## src/rtl/keypad_key_buffer.sv

```systemverilog
// Captures one 4-bit key event per scanner press and queues it in a FWFT FIFO.
// Optional macro KEYBUF_OVERWRITE_EN: a push into a full FIFO replaces the oldest entry.
module keypad_key_buffer #(
  parameter int unsigned DEPTH = 8,
  localparam int unsigned CNT_W = $clog2(DEPTH) + 1
) (
  input  logic             clock,
  input  logic             reset,
  input  logic             valid,
  input  logic [3:0]       code,
  input  logic             key_pop,
  input  logic             ovf_clr,
  output logic [3:0]       key_data,
  output logic             key_avail,
  output logic [CNT_W-1:0] count,
  output logic             full,
  output logic             overflow
);

  localparam int unsigned PTR_W = $clog2(DEPTH);

  typedef enum logic [1:0] {IDLE, ARM, WAIT_REL} state_t;

  state_t           state;
  logic [3:0]       mem [DEPTH];
  logic [PTR_W-1:0] rd_ptr;
  logic [PTR_W-1:0] wr_ptr;

  logic push;
  logic pop;
  logic do_write;
  logic adv_rd;
  logic drop;

  assign key_avail = (count != '0);
  assign full      = (count == CNT_W'(DEPTH));
  assign key_data  = key_avail ? mem[rd_ptr] : 4'h0;

  always_comb begin
    push     = (state == ARM);
    pop      = key_pop && key_avail;
    do_write = push && (!full || pop);
    adv_rd   = pop;
    drop     = push && full && !pop;
`ifdef KEYBUF_OVERWRITE_EN
    // Full without a pop: replace the oldest entry so the newest keys survive.
    if (drop) begin
      do_write = 1'b1;
      adv_rd   = 1'b1;
    end
`endif
  end

  always_ff @(posedge clock or posedge reset) begin
    if (reset) begin
      state    <= IDLE;
      rd_ptr   <= '0;
      wr_ptr   <= '0;
      count    <= '0;
      overflow <= 1'b0;
    end else begin
      unique case (state)
        IDLE:     if (valid) state <= ARM;
        ARM:      state <= WAIT_REL;
        WAIT_REL: if (!valid) state <= IDLE;
        default:  state <= IDLE;
      endcase

      if (do_write) wr_ptr <= wr_ptr + PTR_W'(1);
      if (adv_rd)   rd_ptr <= rd_ptr + PTR_W'(1);

      if (do_write && !adv_rd) begin
        count <= count + CNT_W'(1);
      end else if (adv_rd && !do_write) begin
        count <= count - CNT_W'(1);
      end

      // A drop in the same cycle as a clear leaves the flag set.
      if (drop) begin
        overflow <= 1'b1;
      end else if (ovf_clr) begin
        overflow <= 1'b0;
      end
    end
  end

  // Storage carries no reset; entries are only visible through count.
  always_ff @(posedge clock) begin
    if (do_write) mem[wr_ptr] <= code;
  end

endmodule

```

## config.mk

```make
export PLATFORM = ihp-sg13g2
export DESIGN_NAME = keypad_key_buffer
export DESIGN_NICKNAME = d
export VERILOG_FILES = /design/src/rtl/keypad_key_buffer.sv
export SDC_FILE = /design/constraint.sdc
export NUM_CORES = 1
export LEC_CHECK = 0
export BUFFER_PORTS_ARGS = -buffer_cell sg13g2_buf_4
export CAP_MARGIN = 5
export CELL_PAD_IN_SITES_DETAIL_PLACEMENT = 2
export CELL_PAD_IN_SITES_GLOBAL_PLACEMENT = 2
export CORE_ASPECT_RATIO = 0.75
export CORE_MARGIN = 20
export CORE_UTILIZATION = 46
export DETAILED_ROUTE_END_ITERATION = 6
export PLACE_DENSITY_LB_ADDON = 0.1
export SYNTH_ARGS = -nofsm -noshare
export SYNTH_HDL_FRONTEND = slang
export SYNTH_SLANG_ARGS = --single-unit
```

## constraint.sdc

```tcl
create_clock -name clock -period 3.1 [get_ports clock]
set_input_delay 0.31 -clock clock [delete_from_list [all_inputs] [get_ports clock]]
set_output_delay 0.31 -clock clock [all_outputs]
set_load 0.005 [all_outputs]
```

==> impl_metrics.csv, run 1 <==
group,metric,value,unit
run_status,status,"finished clean",
die,dieWidth,148,um
yosys,ys_ff_latch,45,
place,numPortBuffers,19,
worst_hold_path,path_category_of_the_worst_min_delay_check,"in2reg",
grt,antenna_found_initial,0,
die,boundaryPins,20,
run,maxCapViolCount,0,
timing,fanout_violations,0,
worst_setup_path,critical-path-top-delay-family,"buffers and inverters",
die,die_h,121,um
grt,groute.usage.overall,6.48,%
worst_setup_path,critPathKind,"reg2out",
yosys,synthDominantAreaCellType,"dfrbpq_1",
clock_network,ctsHtreeMaxLevel,3,
die,initial_core_util,49.6,%
worst_setup_path,timing.critical_path.required,2.79,ns
clock_network,postCtsSetupBuffers,0,
timing,timing.final.crit_share,54.0,%
power_and_ir_drop,total_power,2.22,mW
yosys,yosys.cell_types.count,28,
final_layout,layout.filler_cells,469,
routing,viasPerCell,6.20,
clock_network,clock_latency_of_the_later_clocked_register_in_the_worst_skew_pair,0.23,ns
worst_setup_path,setup.worst_path.start_class,"flip-flop",
power_and_ir_drop,p_seq_share,58.2,%
worst_setup_path,cp_slowest_cell,"dfrbpq_1",
clock_network,tritoncts,"built",
yosys,yosysTopAreaCellShare,54.5,%
final_layout,multiInputGateArea,1700,um^2
timing,hold_viol,0,
grt,grt_overflow,0,
power_and_ir_drop,swShare,25.7,%
power_and_ir_drop,intPower,1.65,mW
grt,grt_pass1_vias,1773,
timing,max_clock_freq,597,MHz
timing,layout_min_cycle_time,1.68,ns
routing,drt-total-wl,7750,um
power_and_ir_drop,peak_supply_drop,0.00323,V
die,core.rowCount,20,
yosys,synthesis.yosys.warnings,1,
worst_setup_path,critical_path.cell_chain,"buf_1 -> buf_1 -> o21ai_1 -> mux4_1 -> nor2_1 -> buf_4",
timing,totalNegativeSetupSlack,0,ns
power_and_ir_drop,p_clk_share,10.8,%
clock_network,path_clk_slew,0.05,ns
clock_network,numCtsBuffers,9,
place,detailed_place_hpwl,6120,um
timing,timing.slew.headroom,82.6,%
clock_network,ctsRootBufferMaster,"buf_4",
final_layout,layout-drive-gt1-share,13.3,%
worst_setup_path,crit_path_max_fanout,8,
die,die-area,18000,um^2
power_and_ir_drop,power.switching,571,uW
yosys,mappedNetlistArea,4050,um^2
yosys,syn_inst,193,
yosys,synth_common_cells,"dfrbpq_1 (45), mux2_1 (33), nand2b_1 (19)",
routing,dr.pass1.iters,4,
place,post-place-ws,1.69,ns
clock_network,cts_hold_buffers,0,
yosys,synthesis.area_per_instance,21.0,um^2
grt,pin_count_of_the_biggest_net_entering_global_routing,9,
routing,dr.first_iter.drc_count,101,
yosys,yosysSeqAreaShare,54.5,%
routing,route.detailed.wl_per_inst,30.3,um
worst_setup_path,critical_path.n_buffers_inverters,3,
power_and_ir_drop,power_leakage,241,nW
place,place_congestion,0.471,
routing,drtAntennaViolNets,0,
timing,finClkSkew,0.00553,ns
routing,routed-via-count,1588,
power_and_ir_drop,combPwrFrac,31.0,%
grt,grt_pass1_wl,12400,um
worst_setup_path,worst_setup_path_end_kind,"primary output",
power_and_ir_drop,power_density,476,nW/um^2
clock_network,cts_repair_resize_count,0,
worst_setup_path,cp_slowest_stage_delay,0.25,ns
final_layout,num-nets-final,264,
final_layout,ff_latch_area,2200,um^2
die,num_tap_cells,0,
timing,tightestPinTransition,0.435,ns
yosys,ys_dominant_reg_cell,"dfrbpq_1",
final_layout,n_antenna_cell,0,
clock_network,clock-sinks,45,
timing,rsz0062_at_grt,"no",
routing,drcViolationCount,0,
worst_setup_path,worst_path_most_repeated_cell,"buf_1",
worst_setup_path,worstPathArrival,1.37,ns
timing,worst_slack,1.42,ns
worst_setup_path,r2r_slack,1.73,ns
final_layout,area.growth.synth_to_final,15.4,%
timing,report.final.setup_viol,0,
die,core_region_area,8160,um^2
timing,report.final.slew_viol_count,0,
yosys,synth_area_leaders,"dfrbpq_1 (54%), mux2_1 (15%), nand2b_1 (4.3%)",
clock_network,clockBufferDepth,2,
yosys,synthMostInstantiatedCell,"dfrbpq_1",
## cell type report
| type | instances | area share, % |
|---|---|---|
| Sequential cell | 45 | 47.2 |
| Multi-Input combinational cell | 132 | 36.5 |
| Timing Repair Buffer | 30 | 7.61 |
| Tie cell | 32 | 4.97 |
| Clock buffer | 9 | 2.80 |
| Inverter | 5 | 0.583 |
| Clock inverter | 3 | 0.350 |
## metrics by stage
step                      area, um^2  utilization (%)  hold WS, ns  cells
after floorplan                 4270                -        0.267    224
after global placement          4520             55.4        0.277    244
after detailed placement        4520             55.4        0.288    244
after CTS                       4670             57.2        0.212    256
after global routing            4670             57.2        0.203    256
final                           4670             57.2        0.221    256
## registers in the layout (all words and copies together), names as in the netlist
signal	count
overflow	1
state	2
wr_ptr	3
mem	32
rd_ptr	3
count	4
## power groups by stage
stage,sequential [mW],combinational (mW),clock (mW)
2_1_floorplan,1.22,0.514,0
3_3_place_gp,1.29,0.654,0
3_5_place_dp,1.31,0.689,0
4_1_cts,1.30,0.693,0.248
5_1_grt,1.32,0.754,0.269
6_report,1.29,0.690,0.241
## worst register-to-register path: cells and delay by family, from the launching register on
family,cells,stage delay [ns]
and+or+nand+nor,3,0.62
DFF,1,0.21
buffers and inverters,1,0.20
muxes,1,0.23
## kinds of logic (layout without fill, tap and decap cells)
| group | after synthesis | in the layout | synth area share [%] |
|---|---|---|---|
| simple gates | 61 | 61 | 14.4 |
| mux | 37 | 37 | 18.6 |
| other cells | 1 | 32 | 0.179 |
| xor+xnor | 9 | 9 | 3.23 |
| buf+inv | 15 | 47 | 3.27 |
| flops | 45 | 45 | 54.5 |
| compound gates | 25 | 25 | 5.92 |
## per-layer routing
| layer | vias up | global-route usage (%) | part of all wire, % | wire length [um] |
|---|---|---|---|---|
| Metal1 | 815 | - | - | - |
| Metal2 | 746 | 15.9 | 52 | 4030 |
| Metal3 | 25 | 10.7 | 46 | 3600 |
| Metal4 | 2 | 0 | 1.4 | 108 |
| Metal5 | - | 0 | 0.14 | 11 |
## placed cells by master, fill, tap and decap left out, types with 2 or more instances in the layout
master,netlist,layout
nor2_1,8,8
nor3_1,9,9
buf_1,6,11
dfrbpq_1,45,45
a21oi_1,4,4
buf_4,2,28
nand2b_1,19,19
nand4_1,2,2
mux2_1,33,33
nor4_2,2,2
a21o_1,2,2
tiehi,1,32
xnor2_1,9,9
o21ai_1,18,18
mux4_1,4,4
nand3_1,8,8
inv_1,5,8
nand2_1,6,6
## path summary, 6_finish.rpt
path,startpoint,cells after the start,end
max in group asynchronous,reset,3,count[2]$_DFFE_PP0P_
min,valid,3,state[0]$_DFFE_PP0P_
max reg2reg,count[2]$_DFFE_PP0P_,5,mem[7][3]$_DFFE_PP_
min reg2reg,state[0]$_DFFE_PP0P_,1,state[0]$_DFFE_PP0P_
min in group asynchronous,reset,2,wr_ptr[1]$_DFFE_PP0P_
max,rd_ptr[1]$_DFFE_PP0P_,6,key_data[3]
(Power assumes the default switching activity.)
==> run 2: changes to the inputs <==
- CORE_UTILIZATION: 46 -> 42
- clock period: 3.1 -> 1.7 ns (I/O delays scaled with it)
==> impl_metrics.csv, run 2 (synthesis gave the netlist of run 1 again) <==
group,metric,value,unit
run_status,status,"finished clean",
die,initial_core_util,45.2,%
timing,finClkSkew,0.00638,ns
grt,grt_pass1_wl,12300,um
power_and_ir_drop,peak_supply_drop,0.00598,V
worst_setup_path,setup.worst_path.start_class,"flip-flop",
clock_network,clockBufferDepth,2,
place,detailed_place_hpwl,6080,um
routing,drt-total-wl,7630,um
timing,hold_viol,0,
final_layout,fin_cells,256,
timing,timing.final.crit_share,90.0,%
worst_setup_path,worst_setup_path_end_kind,"primary output",
grt,grt_pass1_vias,1734,
routing,route.detailed.wl_per_inst,29.8,um
routing,drcViolationCount,0,
timing,fanout_violations,0,
timing,rsz0062_at_grt,"no",
final_layout,area.growth.synth_to_final,15.4,%
clock_network,numCtsBuffers,9,
final_layout,num-nets-final,264,
clock_network,ctsRootBufferMaster,"buf_4",
clock_network,path_clk_slew,0.05,ns
routing,drtAntennaViolNets,0,
worst_setup_path,cp_slowest_cell,"dfrbpq_1",
die,die_h,125,um
power_and_ir_drop,p_clk_share,10.8,%
final_layout,layout-drive-gt1-share,13.3,%
timing,worst_slack,0.171,ns
worst_setup_path,timing.critical_path.required,1.53,ns
power_and_ir_drop,combPwrFrac,31.1,%
place,place_congestion,0.484,
timing,max_clock_freq,654,MHz
timing,tightestPinTransition,0.382,ns
die,core_region_area,8950,um^2
grt,pin_count_of_the_biggest_net_entering_global_routing,9,
power_and_ir_drop,p_seq_share,58.1,%
die,die-area,19200,um^2
power_and_ir_drop,power.switching,1.02,mW
final_layout,mostFrequentLayoutCells,"dfrbpq_1 (45), mux2_1 (33), tiehi (32)",
place,numPortBuffers,19,
clock_network,tritoncts,"built",
final_layout,layout_top_registers,"mem (32), count (4)",
clock_network,cts_hold_buffers,0,
final_layout,flip_flop_count_of_the_largest_register_after_layout,32,
clock_network,clock_latency_of_the_later_clocked_register_in_the_worst_skew_pair,0.24,ns
power_and_ir_drop,intPower,3.01,mW
final_layout,largest-register,"mem",
final_layout,n_antenna_cell,0,
power_and_ir_drop,swShare,25.3,%
worst_setup_path,worst_path_most_repeated_cell,"buf_1",
die,dieWidth,153,um
clock_network,ctsHtreeMaxLevel,3,
timing,totalNegativeSetupSlack,0,ns
place,placed_cells_incl_taps,244,
routing,dr.pass1.iters,4,
clock_network,cts_repair_resize_count,0,
timing,timing.slew.headroom,84.8,%
clock_network,clock-sinks,45,
timing,layout_min_cycle_time,1.53,ns
run,maxCapViolCount,0,
die,num_tap_cells,0,
power_and_ir_drop,power_leakage,291,nW
worst_setup_path,worstPathArrival,1.36,ns
die,core.rowCount,21,
routing,routed-via-count,1539,
grt,groute.usage.overall,5.90,%
worst_setup_path,cp_slowest_stage_delay,0.23,ns
routing,viasPerCell,6.01,
worst_setup_path,critPathKind,"reg2out",
die,boundaryPins,20,
grt,grt_overflow,0,
routing,dr.first_iter.drc_count,66,
final_layout,mostFrequentLayoutCell,"dfrbpq_1",
grt,antenna_found_initial,0,
worst_setup_path,critical_path.cell_chain,"buf_1 -> buf_1 -> o21ai_1 -> mux4_1 -> nor2_1 -> buf_4",
worst_setup_path,crit_path_max_fanout,8,
timing,report.final.setup_viol,0,
timing,report.final.slew_viol_count,0,
clock_network,postCtsSetupBuffers,0,
worst_hold_path,path_category_of_the_worst_min_delay_check,"in2reg",
power_and_ir_drop,power_density,864,nW/um^2
place,post-place-ws,0.419,ns
==> run 2: cell counts in the layout (fill, tap and decap cells not counted) <==
No cell type changed its count.
==> run 2: cell type report <==
| class | count | area (um^2) |
|---|---|---|
| clock buffer | 9 | 131 |
| clock inverter | 3 | 16.3 |
| fill | 522 | 4280 |
| inverter | 5 | 27.2 |
| multi-input combinational | 132 | 1700 |
| sequential | 45 | 2200 |
| tie | 32 | 232 |
| timing repair buffer | 30 | 356 |
==> run 2: critical path, delay by kind of cell (launching register included) <==
kind / cells / cell delay, ns
muxes: 1 / 0.19
DFF: 1 / 0.23
AOI/OAI and AO/OA: 1 / 0.12
and+or+nand+nor: 1 / 0.08
buffers and inverters: 3 / 0.50
==> run 2: worst paths after layout <==
check                                      startpoint              endpoint  slack [ns]  depth (start not counted)
min in group asynchronous                       reset  state[1]$_DFFE_PP0P_        0.25                          2
worst min register to register   state[0]$_DFFE_PP0P_  state[0]$_DFFE_PP0P_        0.31                          1
worst max register to register   state[1]$_DFFE_PP0P_   mem[5][2]$_DFFE_PP_        0.47                          4
max in group asynchronous                       reset  count[1]$_DFFE_PP0P_        1.15                          3
worst min-delay path                            valid  state[0]$_DFFE_PP0P_        0.08                          3
worst max-delay path            rd_ptr[1]$_DFFE_PP0P_           key_data[0]        0.17                          6
==> run 2: routing by layer <==
layer   up-vias  global-route usage [%]  wire length (um)
Metal5        -                       0                 0
Metal4        0                       0                 5
Metal3        2                    10.0              3700
Metal2      723                    14.0              3930
Metal1      814                       -                 -
==> run 2: per-stage QoR <==
| step | instance area [um^2] | utilization (%) | total power, mW | hold WS (ns) |
|---|---|---|---|---|
| 6_report | 4670 | 52.2 | 4.04 | 0.0802 |
| 5_1_grt | 4670 | 52.2 | 4.28 | 0.0604 |
| 4_1_cts | 4670 | 52.2 | 4.09 | 0.0736 |
| 3_5_place_dp | 4520 | 50.5 | 3.64 | 0.303 |
| 3_3_place_gp | 4520 | 50.5 | 3.55 | 0.278 |
| 2_1_floorplan | 4270 | - | 3.17 | 0.252 |
==> run 2: power by group through the flow <==
stage	Combinational, mW	Sequential (mW)	Clock [mW]
finish	1.26	2.35	0.435
floorplan	0.937	2.23	0
CTS	1.28	2.36	0.450
detailed placement	1.27	2.37	0
global placement	1.20	2.35	0
global route	1.40	2.40	0.487
